File: src/rtl/pipeline_hazard_ctrl.sv
// Load-use / jump / memory-busy hazard sequencer for the 6-stage pipeline.
// Optional saturating perf counters (stall_cnt, flush_cnt) under `HAZ_PERF_CNT_EN.
module pipeline_hazard_ctrl #(
    parameter int unsigned REG_AW    = 5,
    parameter int unsigned LU_CYCLES = 1,
    parameter int unsigned CNT_W     = 16
) (
    input  logic              clk,
    input  logic              rst,
    input  logic              ex_memread,
    input  logic [REG_AW-1:0] ex_rt,
    input  logic [REG_AW-1:0] rr_rs,
    input  logic [REG_AW-1:0] rr_rt,
    input  logic              rr_uses_rt,
    input  logic              id_jump,
    input  logic              mem_busy,
    output logic              pc_we,
    output logic              if_id_we,
    output logic              id_rr_we,
    output logic              rr_ex_bubble,
    output logic              if_id_flush,
    output logic              ex_mem_we,
    output logic              mem_wb_we,
    output logic [1:0]        state
`ifdef HAZ_PERF_CNT_EN
    ,
    output logic [CNT_W-1:0]  stall_cnt,
    output logic [CNT_W-1:0]  flush_cnt
`endif
);

    localparam int unsigned REM_W = 2;

    typedef enum logic [1:0] {
        RUN      = 2'd0,
        LU_STALL = 2'd1,
        FREEZE   = 2'd2
    } state_t;

    if (LU_CYCLES < 1 || LU_CYCLES > 3 || CNT_W < 1) begin : g_bad_param
        $error("pipeline_hazard_ctrl: LU_CYCLES must be 1..3 and CNT_W >= 1");
    end

    state_t            state_q, state_d;
    state_t            ret_q, ret_d;
    logic [REM_W-1:0]  rem_q, rem_d;
    logic              haz;

    // Register 0 is hardwired zero, so a load into it never creates a dependency.
    assign haz = ex_memread && (ex_rt != '0) &&
                 ((ex_rt == rr_rs) || (rr_uses_rt && (ex_rt == rr_rt)));

    assign state = state_q;

    always_ff @(posedge clk) begin
        if (rst) begin
            state_q <= RUN;
            ret_q   <= RUN;
            rem_q   <= '0;
        end else begin
            state_q <= state_d;
            ret_q   <= ret_d;
            rem_q   <= rem_d;
        end
    end

    always_comb begin
        state_d      = state_q;
        ret_d        = ret_q;
        rem_d        = rem_q;
        pc_we        = 1'b0;
        if_id_we     = 1'b0;
        id_rr_we     = 1'b0;
        rr_ex_bubble = 1'b0;
        if_id_flush  = 1'b0;
        ex_mem_we    = 1'b0;
        mem_wb_we    = 1'b0;

        unique case (state_q)
            RUN: begin
                if (mem_busy) begin
                    state_d = FREEZE;
                    ret_d   = RUN;
                end else if (haz) begin
                    rr_ex_bubble = 1'b1;
                    ex_mem_we    = 1'b1;
                    mem_wb_we    = 1'b1;
                    if (LU_CYCLES > 1) begin
                        state_d = LU_STALL;
                        rem_d   = REM_W'(LU_CYCLES - 1);
                    end
                end else begin
                    pc_we       = 1'b1;
                    if_id_we    = 1'b1;
                    id_rr_we    = 1'b1;
                    ex_mem_we   = 1'b1;
                    mem_wb_we   = 1'b1;
                    if_id_flush = id_jump;
                end
            end
            LU_STALL: begin
                if (mem_busy) begin
                    state_d = FREEZE;
                    ret_d   = LU_STALL;
                end else begin
                    // EX already holds a bubble here, so haz and id_jump are ignored.
                    rr_ex_bubble = 1'b1;
                    ex_mem_we    = 1'b1;
                    mem_wb_we    = 1'b1;
                    rem_d        = rem_q - REM_W'(1);
                    if (rem_q <= REM_W'(1)) begin
                        state_d = RUN;
                    end
                end
            end
            FREEZE: begin
                if (!mem_busy) begin
                    state_d = ret_q;
                end
            end
            default: begin
                state_d = RUN;
            end
        endcase

        if (rst) begin
            pc_we        = 1'b0;
            if_id_we     = 1'b0;
            id_rr_we     = 1'b0;
            rr_ex_bubble = 1'b0;
            if_id_flush  = 1'b0;
            ex_mem_we    = 1'b0;
            mem_wb_we    = 1'b0;
        end
    end

`ifdef HAZ_PERF_CNT_EN
    // Saturating event counters; bubble/flush are already forced low during reset.
    always_ff @(posedge clk) begin
        if (rst) begin
            stall_cnt <= '0;
            flush_cnt <= '0;
        end else begin
            if (rr_ex_bubble && (stall_cnt != '1)) begin
                stall_cnt <= stall_cnt + CNT_W'(1);
            end
            if (if_id_flush && (flush_cnt != '1)) begin
                flush_cnt <= flush_cnt + CNT_W'(1);
            end
        end
    end
`else
    // Counters not built in this configuration.
`endif

endmodule
File: config.mk
export PLATFORM = asap7
export DESIGN_NAME = pipeline_hazard_ctrl
export DESIGN_NICKNAME = d
export VERILOG_FILES = /design/src/rtl/pipeline_hazard_ctrl.sv
export SDC_FILE = /design/constraint.sdc
export NUM_CORES = 1
export LEC_CHECK = 0
export ABC_AREA = 1
export BUFFER_PORTS_ARGS = -buffer_cell BUFx2_ASAP7_75t_R
export CAP_MARGIN = 15
export CORE_MARGIN = 1.2
export CORE_UTILIZATION = 40
export CORNER = TC
export DETAILED_ROUTE_END_ITERATION = 12
export PLACE_DENSITY = 0.71
export SLEW_MARGIN = 10
export SYNTH_ARGS = -nofsm -noshare
export SYNTH_HDL_FRONTEND = slang
export SYNTH_SLANG_ARGS = --single-unit
File: constraint.sdc
# times in ps, capacitances in fF
create_clock -name clk -period 698 [get_ports clk]
set_input_delay 209.4 -clock clk [delete_from_list [all_inputs] [get_ports clk]]
set_output_delay 209.4 -clock clk [all_outputs]
set_load 2 [all_outputs]
; ---- Yosys cells after proc, flatten, opt, wreduce, memory -nomap -nowiden
; Index checks and enable logic that the tools add are counted.
[op_classes]
n_lt_le_gt_ge = 1
mux = 23
eq_ne = 8
add_sub_neg = 1
bitwise = 1
n_reduce_logical = 11
[op_table]
columns = cell, n
row1 = $mux 1, 14
row2 = $mux 2, 6
row3 = $eq 5x5->1, 2
row4 = $ne 2x2->1 const B, 3
row5 = $pmux 2 s3, 1
row6 = $reduce_and 3->1, 2
row7 = $reduce_bool 5->1, 1
row8 = $pmux 2 s2, 1
row9 = $logic_and 1x1->1, 3
row10 = $ne 3x3->1 const B, 1
row11 = $eq 2x1->1 const B, 1
row12 = $eq 2x2->1 const B, 1
row13 = $le 2x1->1 const B, 1
row14 = $logic_not 2->1, 1
row15 = $pmux 1 s2, 1
row16 = $reduce_and 2->1, 1
row17 = $reduce_bool 2->1, 1
row18 = $reduce_or 2->1, 1
row19 = $sub 2x1->2 const B, 1
row20 = $logic_or 1x1->1, 1
row21 = $not 1->1, 1
[word_totals]
regBits = 6

; ---- Logic depth before layout (Yosys ltp)
; Gate-level depths: netlist of run 1.
[depth]
word_depth = 8
mapped_depth = 6
depth_no_buf = 6

; ---- Worst setup path after synthesis of run 1
; Ideal clock, no wire load.
[synth_path]
path_kind = input-to-output
start = input port rr_rs[1]
end = output port if_id_we
t_arrival_ps = 340.0
setup_slack_ps = 148.6
path_stages = 6
t_required_ps = 488.6
path_cell_list = XOR2x2 NOR2x2 NAND3x1 AOI21x1 NOR2x1 BUFx2
[synth_between]
elab_chain_len = 7
[synth_rtl]
columns = element, line_no
row1 = from (decl), 12  ; input logic [REG_AW-1:0] rr_rs,
row2 = $eq 5x5->1, 51  ; ((ex_rt == rr_rs) || (rr_uses_rt && (ex_rt == rr_rt)));
row3 = $logic_or 1x1->1, 51
row4 = $logic_and 1x1->1, 50  ; assign haz = ex_memread && (ex_rt != '0) &&
row5 = $mux 1 (4 in series), -
row6 = to (decl), 18  ; output logic if_id_we,
; Every way passes these cells.

; ---- Worst setup path in the final report of run 1
[layout_path]
start = input port ex_rt[1]
end = output port pc_we
[layout_between]
elab_chain_len = 8
word_cells_on_any_way = 11
[layout_rtl]
columns = element, line_no
row1 = from (decl), 11  ; input logic [REG_AW-1:0] ex_rt,
row2 = $eq 5x5->1, 51
row3 = $logic_and 1x1->1, 51
row4 = $logic_or 1x1->1, 51
row5 = $logic_and 1x1->1 (*), 50
row6 = $mux 1 (*), 84  ; end else if (haz) begin
row7 = $mux 1 (*), 81  ; if (mem_busy) begin
row8 = $mux 1 (*), 79  ; unique case (state_q)
row9 = $mux 1 (*), 126  ; if (rst) begin
row10 = to (decl), 17  ; output logic pc_we,
; Every way passes the cells marked *; elsewhere a longest branch is shown, timed or not.

==> results.toml, run 1 <==
[worst_setup_path]
slowest_delay_ps = 36
cp.arrival_ps = 359
path_class = "primary input to primary output"
start_kind = "primary input"
reg2reg_depth = 4
end_kind = "primary output"
cpMostUsedCell = "BUFx2"
worst-path-buf-inv = 2
cp_top_family = "simple AND/OR/NAND/NOR gates"
slowest_stage = "XOR2x2"
cp.depth = 7
cp_cell_sequence = "BUFx2 > XOR2x2 > NOR2x2 > NAND3x1 > AOI21x1 > NOR2x1 > BUFx2"
path_max_fanout = 3
required_ps = 489

[floorplanning]
coreArea_um2 = 17.28
die_area_um2 = 45.32
start_util = 0.4346
num_rows = 15
die_y_um = 6.732
fp.dieW_um = 6.732
ios = 30

[timing]
fin_crit_sh = 0.8145
setup_tns_ps = 0
tightest_slew_ps = 58.82
setup_viol = 0
period_needed_ps = 568.5
grt_setup_unrepaired = "false"
maxSlewViolCount = 0
finalHoldViolCount = 0
holdWs_ps = 69.57
clock_skew_ps = 1.569
finalWorstSetupSlack_ps = 129.5
clock.fmax_ghz = 1.759
worst_slew_margin_rel = 0.8162

[synth]
syn_nets = 85
yosys_warnings = 1
yosysUniqueCellTypes = 23
ys_ff_latch = 5
netlist_instances = 64
synth-seq-area-share = 0.1942
synth_area_um2 = 7.509
syn_avg_cell_area_um2 = 0.1173

[detailed_routing]
vias = 560
first_pass_iters = 2
viasPerCell = 4.553
drt-total-wl_um = 136
post-route-drc-count = 0
routedWlPerCell_um = 1.106
drt_iter0_markers = 12
antenna_left = 0

[place]
gp_congestion = 0.4708
hpwl_um = 129.5
port_buffers = 29
pre_cts_ws_ps = 128.2
place_area_um2 = 10.19
dp_cells = 119

[global_routing]
grt_pass1_vias = 673
use_m3 = 0.07930
grt_first_pass_wirelength_um = 248
grt_start_max_net_pins = 7
gr-max-usage-layer = "M3"
gr-total-overflow = 0
track_usage = 0.04383
m2_usage = 0.07257
use_m4 = 0.03783

[clocking]
clock-sinks = 5
clockBufferDepth = 2
cts_buffers = 3
cts-root-buf = "BUFx2"
clkTransAtPathRegs_ps = 13
clk_latency_ps = 36
cts_resized = 0
h-tree-depth = 1
tritoncts = "built"
cts_hold_buf = 0
post-cts-setup-buffer-count = 0

[min_path]
hold_class = "flop to flop"
whs_path_depth = 2

[final_layout]
syn2layout_area_growth_pct = 39.61
design_area_um2 = 10.48
final_common_cell = "BUFx2"
drive_gt1_frac = 0.5484
final_core_util = 0.6068
layout.nets = 115
finalNonFillerCells = 123
num_antenna_cells = 0
num-fill-cells = 123
final_cell_mix = "BUFx2 (33), INVx1 (12), XOR2x2 (8)"

[pwr]
vdd_drop_max_v = 0.0009957
power_mw = 0.02851
cellPowerDensity_nw_per_um2 = 2719
p_leak_nw = 8.420

[run_status]
outcome = "finished clean"

[job]
drv_cap = 0
## worst paths after layout
kind | startpoint | end | slack, ps
worst max register to register | state[0] | rem_q[1] | 520
worst min register to register | ret_q[0] | state[0] | 70
worst max-delay path | ex_rt[1] | pc_we | 129
worst min-delay path | ret_q[0] | state[0] | 70
## worst reg2reg max path, stage delays in order (launching register included)
cell and delay, ps:
DFFHQNx1 73, INVx4 15, AND3x4 29, AO21x1 22
OA211x2 34
## synthesized netlist by cell type, drive strengths merged
cell type | instances | share of area
XNOR2 | 1 | 0.021
NOR3 | 1 | 0.021
NOR2 | 9 | 0.12
BUF | 4 | 0.041
NAND3 | 2 | 0.043
INV | 13 | 0.082
OAI21 | 2 | 0.031
AO21 | 1 | 0.012
OA21 | 1 | 0.014
AND2 | 1 | 0.012
XOR2 | 9 | 0.19
NAND2 | 5 | 0.058
OR4 | 1 | 0.014
AND3 | 2 | 0.039
OA211 | 3 | 0.047
OR3 | 1 | 0.012
DFFHQN | 5 | 0.19
AOI21 | 3 | 0.047
## final cells by class
cell class                 count  area [µm²]  area share
timing repair buffer          29       2.114      0.2017
clock buffer                   4      0.2916     0.02782
inverter                      13      0.6124     0.05841
multi-input combinational     42       5.132      0.4896
sequential                     5       1.458      0.1391
tap                           30      0.8748     0.08345
## layer usage
layer / vias up / wire length, µm
M1: 252 / -
M2: 255 / 42
M3: 39 / 53
M4: 14 / 25
M5: 0 / 15
M6: 0 / 0
M7: - / 0
## power breakdown
group          switching [mW]  internal, mW
sequential           0.000283       0.00879
combinational         0.00472       0.00536
clock                 0.00361       0.00573
## logic make-up (layout without fill, tap and decap cells)
| family | count (synthesis) | in the layout | synth area share |
|---|---|---|---|
| buffers and inverters | 17 | 46 | 0.1223 |
| and+or+nand+nor | 22 | 22 | 0.3184 |
| DFF | 5 | 5 | 0.1942 |
| AOI/OAI and AO/OA | 10 | 10 | 0.1495 |
| xor gates and xnor gates | 10 | 10 | 0.2155 |
## flip-flops by register name, indices dropped and copies added (netlist names)
register  flops
ret_q         1
state         2
rem_q         2
Note: power is estimated with default switching activity, not from simulation.
==> run 2: changes to the inputs <==
==> constraint.sdc (replaced) <==
# times in ps, capacitances in fF
create_clock -name clk -period 560 [get_ports clk]
set_input_delay 168 -clock clk [delete_from_list [all_inputs] [get_ports clk]]
set_output_delay 168 -clock clk [all_outputs]
set_load 2 [all_outputs]
==> run 2 against run 1 <==
Compared with the run above:
- global-route usage rose by 0.10 points
- sequential power rose by 25%
- routed wire length rose by 2.9%
- hold slack improved by 0.35 ps
- count of clock-buffer cells in the layout did not move
- register-to-register slack got worse by 140 ps
==> results.toml, run 2 (synthesis gave the netlist of run 1 again) <==
[run_status]
outcome = "finished clean"

[clocking]
cts_resized = 0
cts-root-buf = "BUFx2"
clock-sinks = 5
cts_hold_buf = 0
tritoncts = "built"
clockBufferDepth = 2
h-tree-depth = 1
cts_buffers = 3
clkTransAtPathRegs_ps = 12
post-cts-setup-buffer-count = 0
clk_latency_ps = 36

[floorplanning]
start_util = 0.4346
die_y_um = 6.732
ios = 30
die_area_um2 = 45.32
fp.dieW_um = 6.732
coreArea_um2 = 17.28
num_rows = 15

[detailed_routing]
vias = 577
routedWlPerCell_um = 1.138
viasPerCell = 4.691
first_pass_iters = 2
post-route-drc-count = 0
drt_iter0_markers = 13
drt-total-wl_um = 140
antenna_left = 0

[pwr]
power_mw = 0.03540
cellPowerDensity_nw_per_um2 = 3377
vdd_drop_max_v = 0.001099
p_leak_nw = 8.420

[worst_setup_path]
worstReg2RegStart = "state[0]"
cp.arrival_ps = 318
r2r-end = "rem_q[1]"
path_class = "primary input to primary output"
worst-path-buf-inv = 2
cp_cell_sequence = "BUFx2 > XOR2x2 > NOR2x2 > NAND3x1 > AOI21x1 > NOR2x1 > BUFx2"
start_kind = "primary input"
cpMostUsedCell = "BUFx2"
path_max_fanout = 3
cp_top_family = "simple AND/OR/NAND/NOR gates"
cp.depth = 7
required_ps = 392
reg2reg_depth = 4
end_kind = "primary output"
ff2ff_setup_slack_ps = 380
slowest_stage = "XOR2x2"
crit_end = "if_id_we"
slowest_delay_ps = 36
cp-startpoint = "ex_rt[1]"

[timing]
tightest_slew_ps = 58.90
setup_tns_ps = 0
clock.fmax_ghz = 2.056
setup_viol = 0
period_needed_ps = 486.5
clock_skew_ps = 1.727
maxSlewViolCount = 0
finalWorstSetupSlack_ps = 73.54
grt_setup_unrepaired = "false"
worst_slew_margin_rel = 0.8160
fin_crit_sh = 0.8687
finalHoldViolCount = 0

[global_routing]
grt_first_pass_wirelength_um = 250
grt_start_max_net_pins = 7
grt_pass1_vias = 664
gr-total-overflow = 0
track_usage = 0.04483

[final_layout]
final_common_cell = "BUFx2"
multi_input_comb_area_um2 = 5.132
num_antenna_cells = 0
register_area_um2 = 1.458
num-fill-cells = 115
design_area_um2 = 10.48
finalNonFillerCells = 123
drive_gt1_frac = 0.5484
layout.nets = 115
syn2layout_area_growth_pct = 39.61
final_cell_mix = "BUFx2 (33), INVx1 (12), XOR2x2 (8)"

[place]
pre_cts_ws_ps = 73.06
hpwl_um = 133.9
dp_cells = 119
place_area_um2 = 10.19
gp_congestion = 0.4711
port_buffers = 29

[min_path]
hold_class = "flop to flop"
min_from = "rem_q[1]"

[job]
drv_cap = 0
-- run 2: cell counts in the layout (fill, tap and decap cells not counted) --
Identical to the previous run, type by type.
-- run 2: worst register-to-register path, stage delays in order (launching register included) --
cell	delay [ps]
DFFHQNx1	73
INVx4	15
AND3x4	29
AO21x1	22
OA211x2	35
-- run 2: where the power goes --
| part | internal, mW | switching (mW) |
|---|---|---|
| clock network | 0.00714 | 0.00432 |
| registers | 0.0110 | 0.000357 |
| logic | 0.00668 | 0.00594 |
| total | 0.0248 | 0.0106 |
-- run 2: final cells by class --
cell class | instances | share of cell area
Inverter | 13 | 0.05841
Clock buffer | 4 | 0.02782
Tap cell | 30 | 0.08345
Sequential cell | 5 | 0.1391
Multi-Input combinational cell | 42 | 0.4896
Timing Repair Buffer | 29 | 0.2017
-- run 2: through the flow --
| stage | util | hold slack (ps) |
|---|---|---|
| CTS | 0.6068 | 69.25 |
| detailed placement | 0.5899 | 70.65 |
| floorplan | - | 66.49 |
| global route | 0.6068 | 74.06 |
| global placement | 0.5899 | 70.10 |
| finish | 0.6068 | 69.92 |
-- run 2: metal layers --
layer  GRT usage  routed length (µm)  vias up
M1             -                   -      252
M2       0.07511                  46      281
M3       0.08443                  60       32
M4       0.03783                  21       12
M5       0.02495                  12        0
M6             0                   0        0
M7             0                   0        -
-- run 2: worst min path at each step --
stage	cells after the start	to
after floorplan	2	state[0]
after global placement	3	state[0]
after detailed placement	3	state[0]
after CTS	3	state[0]
after global routing	2	state[0]
final	3	state[0]
